`config.mk`:
```
export PLATFORM = ihp-sg13g2
export DESIGN_NAME = dtw_ref_stream_reader_flat
export DESIGN_NICKNAME = d
export VERILOG_FILES = /design/src/rtl/dtw_ref_stream_reader_if.sv /design/src/rtl/dtw_ref_stream_reader.sv /design/src/flat_wrapper.sv
export SDC_FILE = /design/constraint.sdc
export NUM_CORES = 1
export LEC_CHECK = 0
export BUFFER_PORTS_ARGS = -buffer_cell sg13g2_buf_2
export CORE_ASPECT_RATIO = 0.75
export CORE_MARGIN = 18
export CORE_UTILIZATION = 35
export CTS_BUF_LIST = sg13g2_buf_16
export DETAILED_ROUTE_END_ITERATION = 7
export PLACE_DENSITY = 0.63
export SLEW_MARGIN = 20
export SYNTH_ARGS = -nofsm -noshare
export SYNTH_HDL_FRONTEND = slang
export SYNTH_SLANG_ARGS = --single-unit
```
`constraint.sdc`:
```
create_clock -name clk -period 1.5 [get_ports clk]
set_input_delay 0.3 -clock clk [delete_from_list [all_inputs] [get_ports clk]]
set_output_delay 0.3 -clock clk [all_outputs]
set_load 0.05 [all_outputs]
```
`src/rtl/dtw_ref_stream_reader_if.sv`:
```
// Output stream bundle of the DTW reference reader: data, valid, last and
// the downstream ready that closes the handshake.
interface dtw_ref_stream_reader_if #(
    parameter int width = 16
);
    logic [width-1:0] m_data;
    logic             m_valid;
    logic             m_last;
    logic             m_ready;

    modport master (output m_data, output m_valid, output m_last, input m_ready);
    modport slave  (input m_data, input m_valid, input m_last, output m_ready);
endinterface

```
`src/rtl/dtw_ref_stream_reader.sv`:
```
// Read-side engine for the DTW reference BRAM. Walks len addresses from
// base_addr, absorbs the 1-cycle BRAM read latency and presents the words as
// a valid/ready stream through a 2-entry buffer. Read issue is credit-based:
// buffered words plus the word in flight never exceed the buffer depth.
module dtw_ref_stream_reader #(
    parameter int width  = 16,
    parameter int ptrWid = 18
) (
    input  logic                clk,
    input  logic                rst_n,
    input  logic                start,
    input  logic [ptrWid-1:0]   base_addr,
    input  logic [ptrWid:0]     len,
    output logic                busy,
    output logic                done,
    output logic [ptrWid-1:0]   mem_addr,
    input  logic [width-1:0]    mem_rdata,
    dtw_ref_stream_reader_if.master strm
);

    typedef enum logic [1:0] {
        IDLE  = 2'd0,
        READ  = 2'd1,
        DRAIN = 2'd2,
        DONE  = 2'd3
    } state_t;

    state_t             state_reg;
    state_t             state_next;

    logic [ptrWid:0]    remaining_reg;
    logic               inflight_reg;
    logic               inflight_last_reg;

    logic [width-1:0]   fifo_data_reg [2];
    logic               fifo_last_reg [2];
    logic [1:0]         fifo_count_reg;

    logic               fifo_valid;
    logic               pop;
    logic               push;
    logic [2:0]         occ_after_pop;
    logic               issue;
    logic               issue_last;

    assign fifo_valid    = (fifo_count_reg != 2'd0);
    assign pop           = fifo_valid & strm.m_ready;
    assign push          = inflight_reg;
    // Occupancy the buffer will have to absorb if a read is issued now:
    // what it holds, plus the word already on the BRAM output, minus a pop.
    assign occ_after_pop = {1'b0, fifo_count_reg} + {2'b00, inflight_reg} - {2'b00, pop};
    assign issue         = (state_reg == READ) && (occ_after_pop < 3'd2);
    assign issue_last    = issue && (remaining_reg == {{ptrWid{1'b0}}, 1'b1});

    // State register.
    always_ff @(posedge clk or negedge rst_n) begin
        if (!rst_n) state_reg <= IDLE;
        else        state_reg <= state_next;
    end

    // Next-state logic.
    always_comb begin
        state_next = state_reg;
        case (state_reg)
            IDLE:    if (start) state_next = (len == '0) ? DONE : READ;
            READ:    if (issue_last) state_next = DRAIN;
            DRAIN:   if (pop && fifo_last_reg[0]) state_next = DONE;
            DONE:    state_next = IDLE;
            default: state_next = IDLE;
        endcase
    end

    // Status outputs decoded from the state.
    always_comb begin
        busy = 1'b0;
        done = 1'b0;
        case (state_reg)
            READ, DRAIN: busy = 1'b1;
            DONE:        done = 1'b1;
            default:     ;
        endcase
    end

    // Address walk, remaining count and in-flight tracking.
    always_ff @(posedge clk or negedge rst_n) begin
        if (!rst_n) begin
            mem_addr          <= '0;
            remaining_reg     <= '0;
            inflight_reg      <= 1'b0;
            inflight_last_reg <= 1'b0;
        end else begin
            inflight_reg      <= issue;
            inflight_last_reg <= issue_last;
            if (state_reg == IDLE && start) begin
                mem_addr      <= base_addr;
                remaining_reg <= len;
            end else if (issue) begin
                mem_addr      <= mem_addr + ptrWid'(1);
                remaining_reg <= remaining_reg - {{ptrWid{1'b0}}, 1'b1};
            end
        end
    end

    // Two-entry shift buffer; slot 0 is always the head so m_data only
    // moves on a pop or when a word lands in an empty buffer.
    always_ff @(posedge clk or negedge rst_n) begin
        if (!rst_n) begin
            fifo_data_reg[0] <= '0;
            fifo_data_reg[1] <= '0;
            fifo_last_reg[0] <= 1'b0;
            fifo_last_reg[1] <= 1'b0;
            fifo_count_reg   <= 2'd0;
        end else begin
            if (push && pop) begin
                if (fifo_count_reg == 2'd1) begin
                    fifo_data_reg[0] <= mem_rdata;
                    fifo_last_reg[0] <= inflight_last_reg;
                end else begin
                    fifo_data_reg[0] <= fifo_data_reg[1];
                    fifo_last_reg[0] <= fifo_last_reg[1];
                    fifo_data_reg[1] <= mem_rdata;
                    fifo_last_reg[1] <= inflight_last_reg;
                end
            end else if (push) begin
                if (fifo_count_reg == 2'd0) begin
                    fifo_data_reg[0] <= mem_rdata;
                    fifo_last_reg[0] <= inflight_last_reg;
                end else begin
                    fifo_data_reg[1] <= mem_rdata;
                    fifo_last_reg[1] <= inflight_last_reg;
                end
                fifo_count_reg <= fifo_count_reg + 2'd1;
            end else if (pop) begin
                fifo_data_reg[0] <= fifo_data_reg[1];
                fifo_last_reg[0] <= fifo_last_reg[1];
                fifo_count_reg   <= fifo_count_reg - 2'd1;
            end
        end
    end

    assign strm.m_data  = fifo_data_reg[0];
    assign strm.m_valid = fifo_valid;
    assign strm.m_last  = fifo_valid & fifo_last_reg[0];

endmodule

```
`src/flat_wrapper.sv`:
```
// flat-port wrapper written by rule: the top's interface ports become plain ports
module dtw_ref_stream_reader_flat 
#(
    parameter int width  = 16,
    parameter int ptrWid = 18
)
  (clk, rst_n, start, base_addr, len, busy, done, mem_addr, mem_rdata, strm_m_data, strm_m_valid, strm_m_last, strm_m_ready);
  dtw_ref_stream_reader_if #(.width(width)) strm_i ();
  input  logic clk;
  input  logic rst_n;
  input  logic start;
  input  logic [ptrWid-1:0] base_addr;
  input  logic [ptrWid:0] len;
  output logic busy;
  output logic done;
  output logic [ptrWid-1:0] mem_addr;
  input  logic [width-1:0] mem_rdata;
  output wire logic [$bits(strm_i.m_data)-1:0] strm_m_data;
  output wire logic [$bits(strm_i.m_valid)-1:0] strm_m_valid;
  output wire logic [$bits(strm_i.m_last)-1:0] strm_m_last;
  input wire logic [$bits(strm_i.m_ready)-1:0] strm_m_ready;
  assign strm_m_data = strm_i.m_data;
  assign strm_m_valid = strm_i.m_valid;
  assign strm_m_last = strm_i.m_last;
  assign strm_i.m_ready = strm_m_ready;
  dtw_ref_stream_reader #(.width(width), .ptrWid(ptrWid)) u_core (.clk(clk), .rst_n(rst_n), .start(start), .base_addr(base_addr), .len(len), .busy(busy), .done(done), .mem_addr(mem_addr), .mem_rdata(mem_rdata), .strm(strm_i));
endmodule
```
==> Word level (Yosys, flattened, before mapping) <==
Cells that the tools add are included.
{ "classes": {"n_eq_ne": 11, "mul": 0, "div": 0, "n_mux": 29, "add_sub_neg": 6, "n_shift": 0, "n_reduce_logical": 18, "order_cmp": 1, "bitwise": 3} }
{ "ops": {"columns": ["operator", "count"], "rows": [
  ["16-bit 2-to-1 mux", 7],
  ["19-bit 2-to-1 mux", 2],
  ["18-bit 2-to-1 mux", 2],
  ["32-bit 2-to-1 mux", 1],
  ["19-bit by 1-bit == test with 1-bit output (second input constant)", 1],
  ["19-bit logical NOT", 1],
  ["19-bit by 1-bit subtractor with 19-bit output (second input constant)", 1],
  ["18-bit by 1-bit adder with 18-bit output (second input constant)", 1],
  ["2-bit 2-to-1 mux", 7],
  ["1-bit 2-to-1 mux", 9],
  ["2-bit one-hot mux with 4 select lines", 1],
  ["2-bit nonzero test", 4],
  ["2-bit by 1-bit != test with 1-bit output (second input constant)", 3],
  ["3-bit AND reduction", 2],
  ["1-bit logical AND", 5],
  ["2-bit by 1-bit == test with 1-bit output (second input constant)", 2],
  ["2-bit == test (second input constant)", 2],
  ["2-bit logical NOT", 2],
  ["2-bit != test (second input constant)", 2],
  ["2-bit AND reduction", 2],
  ["2-bit by 1-bit adder with 3-bit output", 1],
  ["3-bit by 2-bit < comparator with 1-bit output (second input constant)", 1],
  ["3-bit != test (second input constant)", 1],
  ["3-bit nonzero test", 1],
  ["6 further kinds", 7]
]} }
{ "totals": {"mem_count": 0, "ramBits": 0, "in_bits": 57, "rom_bits": 0, "word_cells": 78, "latchBits": 0, "register_bits": 77} }

==> Logic depth before layout (Yosys ltp) <==
{ "depth": {"depth_word": 8, "ltp_mapped": 10} }

==> Least setup slack after synthesis <==
OpenSTA, ideal clock, no wires.
{ "synth_timing": {"path_kind": "register to register", "start": "reg u_core.mem_addr[0]", "end": "reg u_core.mem_addr[17]", "path_slack_ns": 0.101, "setup_time_ns": 0.128, "synth_period_minus_slack_ns": 1.399, "stages_incl_launch_ff": 7, "t_arrival_ns": 1.271, "t_required_ns": 1.372, "cell_sequence": "dfrbpq_1 -> nand3_1 -> nor4_2 -> nor2b_2 -> nand4_1 -> xor2_1 -> o21ai_1"} }
{ "synth_between": {"elab_chain_cells": 3} }
{ "synth_lines": {"columns": ["item", "line", "rtl"], "rows": [
  ["start, declared", "dtw_ref_stream_reader.sv:16", "output logic [ptrWid-1:0] mem_addr,"],
  ["start signal, assigned", "dtw_ref_stream_reader.sv:95", "mem_addr <= base_addr;"],
  ["start signal, assigned", "dtw_ref_stream_reader.sv:98", "mem_addr <= mem_addr + ptrWid'(1);"],
  ["18-bit by 1-bit adder with 18-bit output", "dtw_ref_stream_reader.sv:98", null],
  ["18-bit 2-to-1 mux", "dtw_ref_stream_reader.sv:97", "end else if (issue) begin"],
  ["18-bit 2-to-1 mux", "dtw_ref_stream_reader.sv:94", "if (state_reg == IDLE && start) begin"]
]} }
No other way between the ends. The select of a mux whose other input is x is not followed.
A chain may end at the register's enable or synchronous reset.

==> Worst setup path after layout <==
{ "layout_timing": {"start": "reg u_core.inflight_reg", "end": "reg u_core.remaining_reg[1]"} }
{ "layout_between": {"elab_chain_cells": 5} }
{ "layout_lines": {"columns": ["item", "line", "rtl"], "rows": [
  ["start, declared", "dtw_ref_stream_reader.sv:32", "logic inflight_reg;"],
  ["start signal, assigned", "dtw_ref_stream_reader.sv:92", "inflight_reg <= issue;"],
  ["2-bit by 1-bit adder with 3-bit output", "dtw_ref_stream_reader.sv:51", "assign occ_after_pop = {1'b0, fifo_count_reg} + {2'b00, inflight_reg} - {2'b00, pop};"],
  ["3-bit by 1-bit subtractor with 3-bit output", "dtw_ref_stream_reader.sv:51", null],
  ["3-bit by 2-bit < comparator with 1-bit output", "dtw_ref_stream_reader.sv:52", "assign issue = (state_reg == READ) && (occ_after_pop < 3'd2);"],
  ["1-bit logical AND", "dtw_ref_stream_reader.sv:52", null],
  ["2-bit nonzero test (no line)", null, null],
  ["end signal, assigned", "dtw_ref_stream_reader.sv:96", "remaining_reg <= len;"],
  ["end signal, assigned", "dtw_ref_stream_reader.sv:99", "remaining_reg <= remaining_reg - {{ptrWid{1'b0}}, 1'b1};"],
  ["end, declared", "dtw_ref_stream_reader.sv:31", "logic [ptrWid:0] remaining_reg;"]
]} }
No other way between the ends.

==> qor.yml <==
synth_top_area_share_pct: 51.95
io_pins: 95
ys_seq_area_share_pct: 51.95
nWellTaps: 0
worstSetupPathType: "flip-flop to flip-flop"
drv_slew: 0
crit_path_max_fanout: 8
pwr_density_cell_nw_per_um2: 992.9
synth_comb_area_leader: "simple AND/OR/NAND/NOR gates"
yosysUniqueCellTypes: 35
syn_area_per_cell_um2: 16.62
place_congestion: 0.5569
drc: 0
yosys_warnings: 1
nets: 618
arrival_ps: 1390
maxCapViolCount: 0
ys_ff_latch: 77
cts_hold_buf: 0
clk_latency_ps: 210
synthTopCellsByArea: "dfrbpq_1, a21oi_1, mux2_1"
diodes: 0
num_rows: 32
regArea_um2: 3772
peakVddDrop_uv: 19270
cts_tree: "done"
p_seq_share_pct: 45.8
grt_pass1_wl_um: 24070
crit_required_ps: 1570
htree_levels: 4
fanout_violations: 1
netSwitchingFraction_pct: 28.72
slew-limit-headroom_pct: 85.64
drive_gt1_share_pct: 22.24
synth_top_area_cell: "dfrbpq_1"
clk_path_buf_depth: 2
multiInputGateArea_um2: 3077
intPower_uw: 6342
finalHoldViolCount: 0
largest_reg_flops: 19
grt-ovfl-total: 0
syn-num-nets: 494
start_util_pct: 36.15
cts.sinks: 77
comb_power_share_pct: 28.1
area_delta_synth_final_pct: 23.41
metal2_length_um: 7586
layout.cells.most_common: "buf_2"
wire_per_inst_um: 27.42
placed_area_um2: 8174
holdCritPathClass: "primary input to flip-flop"
die_h_um: 160.7
fill_cells: 1199
period_share_pct: 88.27
mostFrequentLayoutCells: "buf_2, dfrbpq_1, a21oi_1, buf_1, nand2_1"
hold_ws_ps: 254.4
grt_usage_pct: 6.442
worst_setup_path_start_kind: "flip-flop"
drt-total-wl_um: 15410
setup_viol: 0
syn_area_um2: 7261
final.setup.tns_ps: 0
layout.cells.non_filler: 562
cp-end-kind: "flip-flop"
core_um2: 20090
vias: 3413
tightest_slew_ps: 360.1
drt_iter0_drc: 148
final.min_clock_period_ps: 1324
dp_hpwl_um: 12180
synthCells: 437
cts_setup_buffers: 0
antenna_found_initial: 0
portBuffers: 94
cts_root_buf: "buf_16"
dr_wl_metal4_um: 152
wl_metal3_um: 7672
synthSimpleGateAreaFrac_pct: 23.11
cts_buffers: 17
via_per_inst: 6.073
dieWidth_um: 202.3
antenna_left: 0
die_area_um2: 32520
cts-resized-gates: 0
synth_compound_area_share_pct: 11.92
stdcell_area_um2: 8961
postLayoutCoreUtil_pct: 44.61
clkPwrFrac_pct: 26.1
dpl.cell_count: 542
drtPass1Iterations: 4
clk_pin_slew_ps: 20
yosys.area_share.xor_xnor_pct: 2.599
fmax_mhz: 755.2
p_leak_uw: 0.7548
grt_setup_unrepaired: "false"
status: "finished with violations"
violations: "max-fanout violations"
muxShareOfSynthArea_pct: 4.748
skew_ps: 5.840
grt_pass1_vias: 3686
grt_start_max_net_pins: 17
power_switching_uw: 2555
## final timing paths
kind | from | to | slack (ps) | depth (start not counted)
setup / recovery | u_core.inflight_reg | u_core.remaining_reg[1] | 180 | 8
hold / removal | base_addr[12] | u_core.mem_addr[12] | 250 | 3
setup reg to reg | u_core.inflight_reg | u_core.remaining_reg[1] | 180 | 8
hold reg to reg | u_core.strm.m_data[10] | u_core.strm.m_data[10] | 300 | 2
max in group asynchronous | rst_n | u_core.fifo_data_reg[9] | 760 | 3
min in group asynchronous | rst_n | u_core.fifo_last_reg[1] | 440 | 2
## cell usage after synthesis
cell	n
buf_2	2
nor3_2	1
nor2b_2	1
o21ai_1	33
nand2b_1	9
nor2_1	35
a21o_2	1
mux2_1	19
or3_1	2
a221oi_1	3
nand3_1	29
xor2_1	9
or2_1	6
nor4_2	2
and2_1	29
nand2_2	1
xnor2_1	4
and4_1	1
a21o_1	6
a21oi_1	44
buf_1	32
nor3_1	5
nor4_1	7
or4_1	1
a22oi_1	3
and3_1	3
nand2_1	38
nand3b_1	4
inv_1	11
nand4_1	11
dfrbpq_1	77
nor2b_1	2
inv_4	1
buf_8	2
buf_4	3
## routing by layer
layer   global-route usage (%)  vias to the layer above  share of wire (%)
Metal5                       0                        -                  0
Metal4                       0                        0               0.99
Metal3                   11.38                       47                 50
Metal2                   14.74                     1558                 49
Metal1                       -                     1808                  -
## per-stage QoR
stage	setup slack [ps]	power, µW
after floorplan	101.2	5932
after CTS	183.2	8942
after global placement	88.54	6523
after detailed placement	62.15	6596
final	175.9	8898
after global routing	54.16	9282
## worst max-delay path, stage by stage, from the launching register on
cell and delay, ps:
dfrbpq_1 240, nand2b_1 110, a21o_1 130, a21o_2 180, buf_1 140, nand2_1 70, buf_1 150, a21oi_1 100
a221oi_1 80
## power groups by stage
stage	combinational, µW	clock [µW]	sequential [µW]
final	2500	2320	4080
after detailed placement	2500	0	4100
after global placement	2460	0	4070
after floorplan	1750	0	4180
after CTS	2520	2340	4080
after global routing	2720	2420	4140
## cell families (layout without fill, tap and decap cells)
logic type | count (synthesis) | in the layout
compound gates | 90 | 90
flops | 77 | 77
mux | 19 | 19
buf+inv | 51 | 176
xor+xnor | 13 | 13
simple gates | 187 | 187
## layout make-up
cell class	count	area share, %
clock inverters	3	0.1822
repair buffers	144	13.99
clock buffers	17	8.605
multi-input cells	309	34.34
flip-flops and latches	77	42.09
inverters	12	0.7896
Note: power is estimated with default switching activity, not from simulation.
